`config.mk`:
```
export PLATFORM = asap7
export DESIGN_NAME = synaptic_update_sched
export DESIGN_NICKNAME = d
export VERILOG_FILES = /design/src/rtl/snn_pkg.sv /design/src/rtl/synaptic_update_sched.sv
export SDC_FILE = /design/constraint.sdc
export NUM_CORES = 1
export LEC_CHECK = 0
export ABC_AREA = 1
export BUFFER_PORTS_ARGS = -buffer_cell BUFx2_ASAP7_75t_R
export CAP_MARGIN = 40
export CORE_UTILIZATION = 43
export CORNER = TC
export DETAILED_ROUTE_END_ITERATION = 12
export GPL_TIMING_DRIVEN = 1
export PLACE_DENSITY = 0.75
export SYNTH_ARGS = -nofsm -noshare
export SYNTH_HDL_FRONTEND = slang
export SYNTH_SLANG_ARGS = --single-unit
```
`constraint.sdc`:
```
# times in ps, capacitances in fF
create_clock -name clk -period 195 [get_ports clk]
set_input_delay 19.5 -clock clk [delete_from_list [all_inputs] [get_ports clk]]
set_output_delay 19.5 -clock clk [all_outputs]
set_load 2 [all_outputs]
```
`src/rtl/snn_pkg.sv`:
```
`default_nettype none
// ============================================================================
//  Module  : snn_pkg
//  Purpose : Shared definitions for the synaptic update path: default
//            network dimensions (also used by fire_fifo and the weight RAM),
//            the scheduler state encoding and the weight-address packing.
//  Revision: 1.0  initial release
// ============================================================================
package snn_pkg;

  // Default network dimensions; c_num_neurons must equal 2**c_tag_bits.
  localparam int c_num_neurons = 2;
  localparam int c_tag_bits    = 1;
  localparam int c_w_bits      = 8;

  // Scheduler states.
  typedef enum logic [2:0] {
    ST_IDLE  = 3'd0,
    ST_FETCH = 3'd1,
    ST_SCAN  = 3'd2,
    ST_DRAIN = 3'd3,
    ST_DONE  = 3'd4
  } state_t;

  // Weight RAM address: source tag in the upper half, destination index in
  // the lower half, so each source owns a contiguous fan-out row.
  function automatic logic [2*c_tag_bits-1:0] pack_waddr(
    input logic [c_tag_bits-1:0] src,
    input logic [c_tag_bits-1:0] dst
  );
    return {src, dst};
  endfunction

endpackage
`default_nettype wire

```
`src/rtl/synaptic_update_sched.sv`:
```
`default_nettype none
// ============================================================================
//  Module  : synaptic_update_sched
//  Purpose : Synaptic update phase sequencer. Drains fired-neuron tags from
//            fire_fifo, reads each source's fan-out row from the weight RAM
//            and issues one accumulate request per target neuron.
//  Revision: 1.0  initial release
//
//  Ports
//    clk          in   system clock, all state on rising edge
//    syn_reset_n  in   synchronous active-low reset
//    start        in   one-cycle pulse, begin phase (only honoured in IDLE)
//    busy         out  high in every state except IDLE
//    done         out  one-cycle pulse, phase complete
//    spike_count  out  spikes processed since last start (saturating)
//    fifo_empty   in   fire_fifo empty flag
//    fifo_tag     in   fire_fifo head tag
//    fifo_deq     out  fire_fifo dequeue strobe
//    w_rd         out  weight RAM read enable
//    w_addr       out  weight RAM address {src_tag, dst_idx}
//    w_data       in   weight RAM data, valid the cycle after w_rd
//    acc_valid    out  accumulate request valid
//    acc_ready    in   accumulator accepts this cycle
//    acc_tag      out  target neuron index
//    acc_weight   out  weight to add
//    acc_last     out  request targets the last neuron of the row
// ============================================================================
module synaptic_update_sched
  import snn_pkg::*;
#(
  parameter int NUMNEURONS = c_num_neurons,
  parameter int TAGBITS    = c_tag_bits,
  parameter int WBITS      = c_w_bits
) (
  input  logic                 clk,
  input  logic                 syn_reset_n,
  input  logic                 start,
  output logic                 busy,
  output logic                 done,
  output logic [TAGBITS:0]     spike_count,
  input  logic                 fifo_empty,
  input  logic [TAGBITS-1:0]   fifo_tag,
  output logic                 fifo_deq,
  output logic                 w_rd,
  output logic [2*TAGBITS-1:0] w_addr,
  input  logic [WBITS-1:0]     w_data,
  output logic                 acc_valid,
  input  logic                 acc_ready,
  output logic [TAGBITS-1:0]   acc_tag,
  output logic [WBITS-1:0]     acc_weight,
  output logic                 acc_last
);

  localparam logic [TAGBITS-1:0] c_last_idx = TAGBITS'(NUMNEURONS - 1);
  localparam logic [TAGBITS:0]   c_sat      = (TAGBITS + 1)'(NUMNEURONS);

  state_t               r_state;
  logic [TAGBITS-1:0]   r_src_tag;
  logic [TAGBITS-1:0]   r_issue_j;
  logic [TAGBITS:0]     r_spike_count;
  logic                 r_acc_valid;
  logic [TAGBITS-1:0]   r_acc_tag;

  logic                 w_stall;
  logic                 w_issue;
  logic [TAGBITS-1:0]   w_dst;
  logic [2*TAGBITS-1:0] w_addr_raw;

  // A stalled request keeps re-reading its own word so acc_weight, which is
  // taken straight from the RAM output, stays stable until accepted.
  assign w_stall = r_acc_valid & ~acc_ready;
  assign w_issue = (r_state == ST_SCAN) & ~w_stall;
  assign w_dst   = w_stall ? r_acc_tag : r_issue_j;

  generate
    if (TAGBITS == c_tag_bits) begin : g_pack_helper
      assign w_addr_raw = pack_waddr(r_src_tag, w_dst);
    end else begin : g_pack_concat
      assign w_addr_raw = {r_src_tag, w_dst};
    end
  endgenerate

  assign w_rd        = w_issue | w_stall;
  assign w_addr      = w_rd ? w_addr_raw : '0;
  assign fifo_deq    = (r_state == ST_FETCH) & ~fifo_empty;
  assign busy        = (r_state != ST_IDLE);
  assign done        = (r_state == ST_DONE);
  assign spike_count = r_spike_count;
  assign acc_valid   = r_acc_valid;
  assign acc_tag     = r_acc_tag;
  assign acc_weight  = w_data;
  assign acc_last    = r_acc_valid & (r_acc_tag == c_last_idx);

  always_ff @(posedge clk) begin
    if (!syn_reset_n) begin
      r_state       <= ST_IDLE;
      r_src_tag     <= '0;
      r_issue_j     <= '0;
      r_spike_count <= '0;
      r_acc_valid   <= 1'b0;
      r_acc_tag     <= '0;
    end else begin
      // Request pipeline: a read issued this cycle becomes a request next
      // cycle; while stalled the current request is simply held.
      if (!w_stall) begin
        r_acc_valid <= w_issue;
        if (w_issue) begin
          r_acc_tag <= r_issue_j;
        end
      end

      case (r_state)
        ST_IDLE: begin
          if (start) begin
            r_spike_count <= '0;
            r_state       <= ST_FETCH;
          end
        end
        ST_FETCH: begin
          if (fifo_empty) begin
            r_state <= ST_DONE;
          end else begin
            r_src_tag <= fifo_tag;
            r_issue_j <= '0;
            if (r_spike_count != c_sat) begin
              r_spike_count <= r_spike_count + (TAGBITS + 1)'(1);
            end
            r_state <= ST_SCAN;
          end
        end
        ST_SCAN: begin
          if (w_issue) begin
            r_issue_j <= r_issue_j + TAGBITS'(1);
            if (r_issue_j == c_last_idx) begin
              r_state <= ST_DRAIN;
            end
          end
        end
        ST_DRAIN: begin
          // Only the last request of the row can be outstanding here.
          if (r_acc_valid && acc_ready) begin
            r_state <= ST_FETCH;
          end
        end
        ST_DONE: begin
          r_state <= ST_IDLE;
        end
        default: begin
          r_state <= ST_IDLE;
        end
      endcase
    end
  end

endmodule
`default_nettype wire

```
==> results.ini, run 1 <==
[setup_path]
cp-end-kind = output port
slowest_stage = DFFHQNx1
cp.arrival_ps = 207
reg2reg_depth = 9
start_kind = register
worst-setup-path-type = register to output port
r2r-end = r_issue_j$_SDFFE_PN0P_
r2r-start = r_state[2]$_SDFFE_PN0P_
r2r_slack_ps = -30
worstPathCellList = INVx2 -> NOR2x1 -> AO21x1 -> AND2x2 -> BUFx6f
endpoint = w_addr[1]
max_stage_delay_ps = 69
crit_path_start = r_state[2]$_SDFFE_PN0P_
required_ps = 176
critical_path.max_fanout = 3

[yosys]
ys_top_cells_by_area = DFFHQNx1 26%, AOI21x1 9.2%, OAI21x1 8.0%
ys_ff_latch = 9
synth_warnings = 1
synth_area_sq_um = 10.1
synth.avg_cell_area_sq_um = 0.119
netlist_instances = 85
yosysTopAreaCell = DFFHQNx1
syn_nets = 99
synth.distinct_cells = 21
yosysSeqAreaShare_pct = 25.9
yosysTopAreaCellShare_pct = 25.9

[place]
numPortBuffers = 16
dp_hpwl_microns = 137
routabilityCongestion = 0.501

[sta]
max_slew_margin_pct = 84.2
finalCritPeriodShare_pct = 116
period_minus_slack_ps = 227
skew_ps = 2.18
timing.fmax_mhz = 4410
setup_viol = 12
hold_violations = 0
drv_slew = 0
whs_ps = 0.329
fin_ws_ps = -31.6
rsz0062_at_grt = true
tightest_slew_ps = 50.6

[routing]
via_per_inst = 5.14
dr.pass1.iters = 2
ant_nets = 0
num_vias = 761
drc = 0
wl_per_cell_microns = 1.28
drt_iter0_markers = 11
drt_wl_total_microns = 189

[final_layout]
final_cell_mix = 15 x BUFx2, 15 x BUFx3, 10 x INVx1, 9 x DFFHQNx1, 9 x BUFx6f
fin_util_pct = 64.4
nFillCells = 104
drive_gt1_share_pct = 50.9
num-nets-final = 129
n_antenna_cell = 0
area_growth_syn_to_layout_pct = 39.9

[min_path]
hp-class = input port to register

[power_and_ir_drop]
power.density_nw_per_um2 = 26500
peakVddDrop_mv = 9.60
leakagePower_uw = 0.0143
power_uw = 377

[clocking]
cts.hold.buffers_added = 0
clock_latency_ps = 39
cts_tree = built
htreeDepth = 1
ctsLongestPathBuffers = 2
cts_buffers = 3
clock-root-buffer = BUFx2
clkSlewWorstSetupHoldPaths_ps = 18
clock-sinks = 9

[global_route]
grt_pass1_wl_microns = 310
grt_max_degree = 7
gr-total-overflow = 0
grt_usage_pct = 5.07
grt_pass1_vias = 714

[die]
num_io_pins = 33
core-area_sq_um = 22.1
dieHeight_microns = 6.86
die_w_microns = 6.86
die_area_sq_um = 47.0
num_rows = 17
start_util_pct = 46.0

[run_status]
status = complete, but fails checks
violations = negative setup slack

[flow_run]
cap_violations = 0

sequential cells by signal (all words and copies together), names as in the netlist:
signal,flops
acc_tag,1
acc_valid,1
r_issue_j,1
r_src_tag,1
r_state,3
spike_count,2
cells in the mapped netlist, drive strengths merged:
| master | instances |
|---|---|
| AND2 | 3 |
| AND3 | 2 |
| AND4 | 1 |
| AO21 | 1 |
| AOI21 | 8 |
| BUF | 10 |
| DFFHQN | 9 |
| INV | 15 |
| NAND2 | 10 |
| NAND3 | 4 |
| NOR2 | 11 |
| NOR3 | 2 |
| OAI21 | 7 |
| OR3 | 1 |
| XNOR2 | 1 |
per-stage QoR:
| step | instances | setup slack (ps) | area (sq um) | TNS [ps] |
|---|---|---|---|---|
| 2_1_floorplan | 85 | 1.98 | 10.1 | 0 |
| 3_3_place_gp | 133 | 1.11 | 12.1 | 0 |
| 3_5_place_dp | 133 | -0.0110 | 12.1 | -0.0110 |
| 4_1_cts | 144 | -32.4 | 13.3 | -205 |
| 5_1_grt | 148 | -42.4 | 14.2 | -389 |
| 6_report | 148 | -31.6 | 14.2 | -275 |
worst max-delay path, delay by kind of cell, from the launching register on:
kind,cells,cell delay [ps]
and+or+nand+nor,2,38
DFF,1,69
buffers and inverters,2,34
AOI/OAI and AO/OA,1,26
cell families (layout without fill, tap and decap cells):
group | Yosys count | count (layout) | synth area share (%)
AND/OR/NAND/NOR | 34 | 34 | 37.2
XOR/XNOR | 1 | 1 | 1.58
flip-flops | 9 | 9 | 25.9
buffers and inverters | 25 | 54 | 17.2
AO/OA/AOI/OAI | 16 | 16 | 18.1
area by class of cell:
cell class / count / area, sq um / area share [%]
multi-input combinational: 51 / 6.08 / 42.8
timing repair buffer: 35 / 3.43 / 24.1
sequential: 9 / 2.62 / 18.5
tap: 34 / 0.991 / 6.98
inverter: 15 / 0.787 / 5.54
clock buffer: 4 / 0.292 / 2.05
power by group:
group / internal (uW) / switching (uW) / total (uW)
Clock: 20.7 / 19.9 / 40.6
Sequential: 74.1 / 10.0 / 84.1
Combinational: 124 / 128 / 252
worst min path at each step:
stage	slack (ps)	end	startpoint	cells past startpoint
6_report	0.3	r_src_tag$_SDFFE_PN0P_	fifo_tag	3
5_1_grt	0.07	r_src_tag$_SDFFE_PN0P_	fifo_tag	3
4_1_cts	0.3	r_src_tag$_SDFFE_PN0P_	fifo_tag	3
3_5_place_dp	39	acc_weight[0]	w_data[0]	0
3_3_place_gp	39	acc_weight[0]	w_data[0]	0
2_1_floorplan	20	r_src_tag$_SDFFE_PN0P_	syn_reset_n	2
per-layer routing:
layer  wire length (microns)  part of all wire (%)  global-route usage [%]
M7                         0                     0                       0
M6                         0                     0                       0
M5                         9                   4.8                    2.71
M4                        16                   8.5                    2.06
M3                        92                    49                    9.50
M2                        70                    37                    10.6
timing repair:
action / in CTS / in global routing
endpoints found under the setup margin: 6 / 13
setup buffers: 7 / 4
gates resized for setup: 5 / 15
pin swaps: 5 / 8
endpoints found under the hold margin: 0 / 0
No activity file was read; power rests on OpenSTA's default activity.
==> inputs of run 2 (changes only) <==
Settings changed: RECOVER_POWER set to 50, SETUP_SLACK_MARGIN set to 20.0, SKIP_LAST_GASP set to 1.
==> run 2 against run 1 <==
Compared with the run above:
- cell count is 3.4% higher
- routed wire length is 8.5% higher
- worst hold slack better by 1.3 ps
- the run still ends with negative setup slack unresolved
- via count rose by 5.9%
- critical endpoint unchanged
- critical path type unchanged
- flip-flop and latch count unchanged
==> results.ini, run 2 (same netlist as run 1, synthesis figures left out) <==
[run_status]
status = complete, but fails checks
violations = negative setup slack

[min_path]
min_path_cells = 3
hp-class = input port to register

[sta]
tns_ps = -217
max_slew_margin_pct = 86.7
finalCritPeriodShare_pct = 117
fin_ws_ps = -33.3
setup_viol = 12
skew_ps = 2.76
period_minus_slack_ps = 228
hold_violations = 0
drv_slew = 0
timing.fmax_mhz = 4380
rsz0062_at_grt = true
tightest_slew_ps = 42.5

[die]
num_io_pins = 33
start_util_pct = 46.0
dieHeight_microns = 6.86
num_rows = 17
die_area_sq_um = 47.0
core-area_sq_um = 22.1
die_w_microns = 6.86

[routing]
ant_nets = 0
dr.pass1.iters = 2
drt_iter0_markers = 6
num_vias = 806
wl_per_cell_microns = 1.34
drt_wl_total_microns = 205
via_per_inst = 5.27
drc = 0

[final_layout]
regMostFlops = r_state
final_cell_mix = 21 x BUFx3, 12 x BUFx2, 11 x BUFx6f, 10 x INVx1
area_growth_syn_to_layout_pct = 49.1
layout_commonest_cell = BUFx3
n_antenna_cell = 0
instances_no_fill = 153
drive_gt1_share_pct = 58.0
largest_register_ffs = 3
num-nets-final = 134

[global_route]
grt_pass1_wl_microns = 327
grt_pass1_vias = 770
grt_max_degree = 6
gr-total-overflow = 0
grt_usage_pct = 5.39

[setup_path]
required_ps = 176
critical_path.max_fanout = 3
critical_path_cell_count = 5
reg2reg_depth = 9
cp_num_buf_inv = 2
worstPathCellList = INVx2 -> NOR2x1 -> AO21x2 -> AND2x4 -> BUFx6f
cp-end-kind = output port
start_kind = register
worst-setup-path-type = register to output port
slowest_stage = DFFHQNx2
max_stage_delay_ps = 71
cp.arrival_ps = 209
path_delay_family = flip-flops

[place]
numPortBuffers = 16
dp_hpwl_microns = 153
place_inst = 136
routabilityCongestion = 0.497

[power_and_ir_drop]
leakagePower_uw = 0.0165
peakVddDrop_mv = 8.22
power.density_nw_per_um2 = 25800

[clocking]
cts_buffers = 3
ctsLongestPathBuffers = 2
clock-sinks = 9
cts_tree = built
cts.hold.buffers_added = 0
clkSlewWorstSetupHoldPaths_ps = 16
clock_latency_ps = 39
htreeDepth = 1
clock-root-buffer = BUFx2

[flow_run]
cap_violations = 0

run 2: changes by cell type in the layout (fill, tap and decap cells not counted), sizes merged:
| cell | before | now |
|---|---|---|
| BUF | 39 | 44 |
run 2: worst reg2reg max path: stages, from the launching register on:
cell and delay, ps:
DFFHQNx1 59, BUFx6f 25, INVx6 9, NOR2x2 12
NAND2x2 13, BUFx3 21, BUFx6f 19, NOR2x2 12
OAI21x1 13, AOI21x1 13
run 2: cell type report:
type	instances	area (sq um)
multi-input combinational	51	6.39
fill	108	6.93
inverter	15	0.802
tap	34	0.991
sequential	9	2.64
clock buffer	4	0.292
timing repair buffer	40	4.02
run 2: routing by layer:
metal / wire length [microns] / global-route usage [%] / vias up
M1: - / - / 323
M5: 12 / 3.06 / 0
M6: 0 / 0 / 0
M7: 0 / 0 / -
M3: 103 / 10.7 / 48
M4: 19 / 2.57 / 28
M2: 68 / 10.0 / 407
run 2: worst paths after layout:
kind	slack (ps)	to	from
hold reg to reg	53	r_src_tag$_SDFFE_PN0P_	r_src_tag$_SDFFE_PN0P_
setup / recovery	-33	w_addr[1]	r_state[2]$_SDFFE_PN0P_
setup reg to reg	-15	spike_count[1]$_SDFFE_PN0P_	r_state[1]$_SDFFE_PN0P_
hold / removal	2	r_src_tag$_SDFFE_PN0P_	fifo_tag
run 2: stage by stage:
stage	utilization, %	instance area [sq um]	setup slack (ps)	hold slack, ps	power (uW)
5_1_grt	68.6	15.1	-38.5	1.04	403
6_report	68.6	15.1	-33.3	1.65	390
3_5_place_dp	56.8	12.5	-0.285	39.0	275
3_3_place_gp	56.8	12.5	1.26	39.0	273
4_1_cts	64.9	14.3	-32.5	1.36	360
2_1_floorplan	-	10.3	4.49	18.6	243
run 2: power by group:
part / switching (uW) / leakage, uW / internal (uW)
clock: 18.3 / 0.000273 / 20.7
sequential: 10.8 / 0.00205 / 74.4
combinational: 135 / 0.0141 / 130
total: 164 / 0.0165 / 225
run 2: what timing repair did:
action / in CTS / in global routing
setup buffers: 9 / 4
gates resized for setup: 18 / 11
endpoints found under the setup margin: 15 / 17
pin swaps: 10 / 4
==> inputs of run 3 (changes only) <==
Settings changed: ABC_AREA 1 to unset, CORE_UTILIZATION 43 to 41, PLACE_DENSITY 0.75 to 0.76.
==> run 3 against run 2 <==
Compared with the run above:
- the run still ends with negative setup slack unresolved
- worst setup slack lost 2.5 ps
- count of clock-buffer cells in the layout is the same
- design area shrank 20%
- critical endpoint unchanged
- largest cell class unchanged
- largest power group unchanged
==> results.ini, run 3 <==
[run_status]
violations = negative setup slack
status = complete, but fails checks

[sta]
skew_ps = 2.86
period_minus_slack_ps = 231
tns_ps = -274
finalCritPeriodShare_pct = 118
timing.fmax_mhz = 4330
rsz0062_at_grt = true
setup_viol = 12
drv_slew = 0
tightest_slew_ps = 43.9
hold_violations = 0
fin_ws_ps = -35.8
max_slew_margin_pct = 86.3

[yosys]
synth.avg_cell_area_sq_um = 0.108
yosysTopAreaCell = DFFHQNx1
netlist_instances = 75
ys_top_cells_by_area = DFFHQNx1 32%, BUFx2 9.0%, AND3x1 6.5%
yosysTopAreaCellShare_pct = 32.4
syn_nets = 89
async_flop_share_pct = 0
synthTopCellsByCount = 11 x INVx1, 10 x BUFx2, 9 x DFFHQNx1
synth_area_sq_um = 8.11
synth.most_common_cell = INVx1
ys_ff_latch = 9
ys.flop_type = DFFHQNx1
yosysSeqAreaShare_pct = 32.4
synth.distinct_cells = 22
synth_warnings = 1

[final_layout]
n_antenna_cell = 0
final_cell_mix = 18 x BUFx3, 13 x BUFx2, 10 x INVx1, 9 x DFFHQNx1, 7 x BUFx6f
largest_register_ffs = 3
drive_gt1_share_pct = 57.3
num-nets-final = 118
fin_area_sq_um = 12.1
layout_commonest_cell = BUFx3
area_growth_syn_to_layout_pct = 49.6
regMostFlops = r_state

[global_route]
grt_pass1_vias = 719
grt_usage_pct = 5.52
gr-total-overflow = 0
grt_pass1_wl_microns = 291
grt_max_degree = 12

[setup_path]
slowest_stage = DFFHQNx1
critPathMostFrequentCell = AND2x4
worstPathCellList = BUFx3 -> AND2x4 -> AO21x2 -> AND2x4 -> BUFx6f
max_stage_delay_ps = 62
start_kind = register
cp.arrival_ps = 211
cp-end-kind = output port
cp_num_buf_inv = 2
r2r_slack_ps = -32
critical_path.max_fanout = 4
required_ps = 176
worst-setup-path-type = register to output port
path_delay_family = flip-flops

[die]
die_w_microns = 6.45
start_util_pct = 42.9
dieHeight_microns = 6.45
num_io_pins = 33
die_area_sq_um = 41.6
core-area_sq_um = 18.9
num_rows = 16

[routing]
wl_m4_microns = 24
wl_per_cell_microns = 1.31
drt_iter0_markers = 14
drt_wl_total_microns = 177
dr.pass1.iters = 4
wl_m3_microns = 77
num_vias = 730
via_per_inst = 5.41
ant_nets = 0
drc = 0
wl_m2_microns = 65

[place]
dp_hpwl_microns = 128
numPortBuffers = 16
routabilityCongestion = 0.467
placed_area_sq_um = 10.2

[clocking]
cts_buffers = 3
cts.hold.buffers_added = 0
clock_latency_ps = 40
clkSlewWorstSetupHoldPaths_ps = 17
clock-sinks = 9
cts_tree = built
ctsLongestPathBuffers = 2
clock-root-buffer = BUFx2
htreeDepth = 1

[power_and_ir_drop]
peakVddDrop_mv = 7.25
power.density_nw_per_um2 = 31400
leakagePower_uw = 0.0135

[min_path]
hp-class = input port to register

[flow_run]
cap_violations = 0

==> run 3: logic make-up after synthesis <==
family | count (synthesis) | share of synthesized area (%)
AND/OR/NAND/NOR | 26 | 29.5
buffers and inverters | 24 | 17.4
AO/OA/AOI/OAI | 16 | 20.7
flip-flops | 9 | 32.4
==> run 3: report_power, final <==
group	total (uW)	leakage (uW)	internal, uW	switching [uW]
sequential	103	0.00201	86.6	16.5
combinational	238	0.0112	137	101
clock	40.4	0.000273	20.7	19.7
==> run 3: repair_timing <==
item | CTS | global route
setup buffers | 10 | 1
pin swaps | 9 | 6
gates resized for setup | 17 | 3
setup endpoints to repair | 15 | 16
gates cloned | 0 | 0
==> run 3: metrics by stage <==
stage	setup WS, ps	utilization (%)	std cells	power, uW	hold WS [ps]
finish	-35.8	64.2	135	381	2.56
global route	-42.5	64.2	135	395	0.0721
CTS	-36.2	62.8	134	373	2.08
detailed placement	-6.59	53.8	120	281	39.0
global placement	-6.41	53.8	120	279	39.0
floorplan	-20.6	-	75	235	21.4
==> run 3: area by class of cell <==
| type | instances | area [sq um] |
|---|---|---|
| clock buffer | 4 | 0.292 |
| fill | 105 | 6.77 |
| timing repair buffer | 34 | 3.25 |
| multi-input combinational | 42 | 4.33 |
| tap | 32 | 0.933 |
| sequential | 9 | 2.62 |
| inverter | 14 | 0.700 |
==> run 3: worst paths after layout <==
| path | from | endpoint | cells after the start |
|---|---|---|---|
| worst max register to register | r_state[2]$_SDFFE_PN0P_ | spike_count[0]$_SDFFE_PN0P_ | 8 |
| worst min register to register | r_src_tag$_SDFFE_PN0P_ | r_src_tag$_SDFFE_PN0P_ | 2 |
| worst max-delay path | r_state[2]$_SDFFE_PN0P_ | w_addr[1] | 5 |
| worst min-delay path | fifo_empty | r_state[2]$_SDFFE_PN0P_ | 2 |
==> run 3: routing by layer <==
metal	global-route usage, %	share of wire, %	vias up
M7	0	0	-
M6	0.312	0	0
M5	3.00	5.1	2
M4	2.93	14	24
M3	10.3	44	45
M2	10.8	37	359
M1	-	-	300
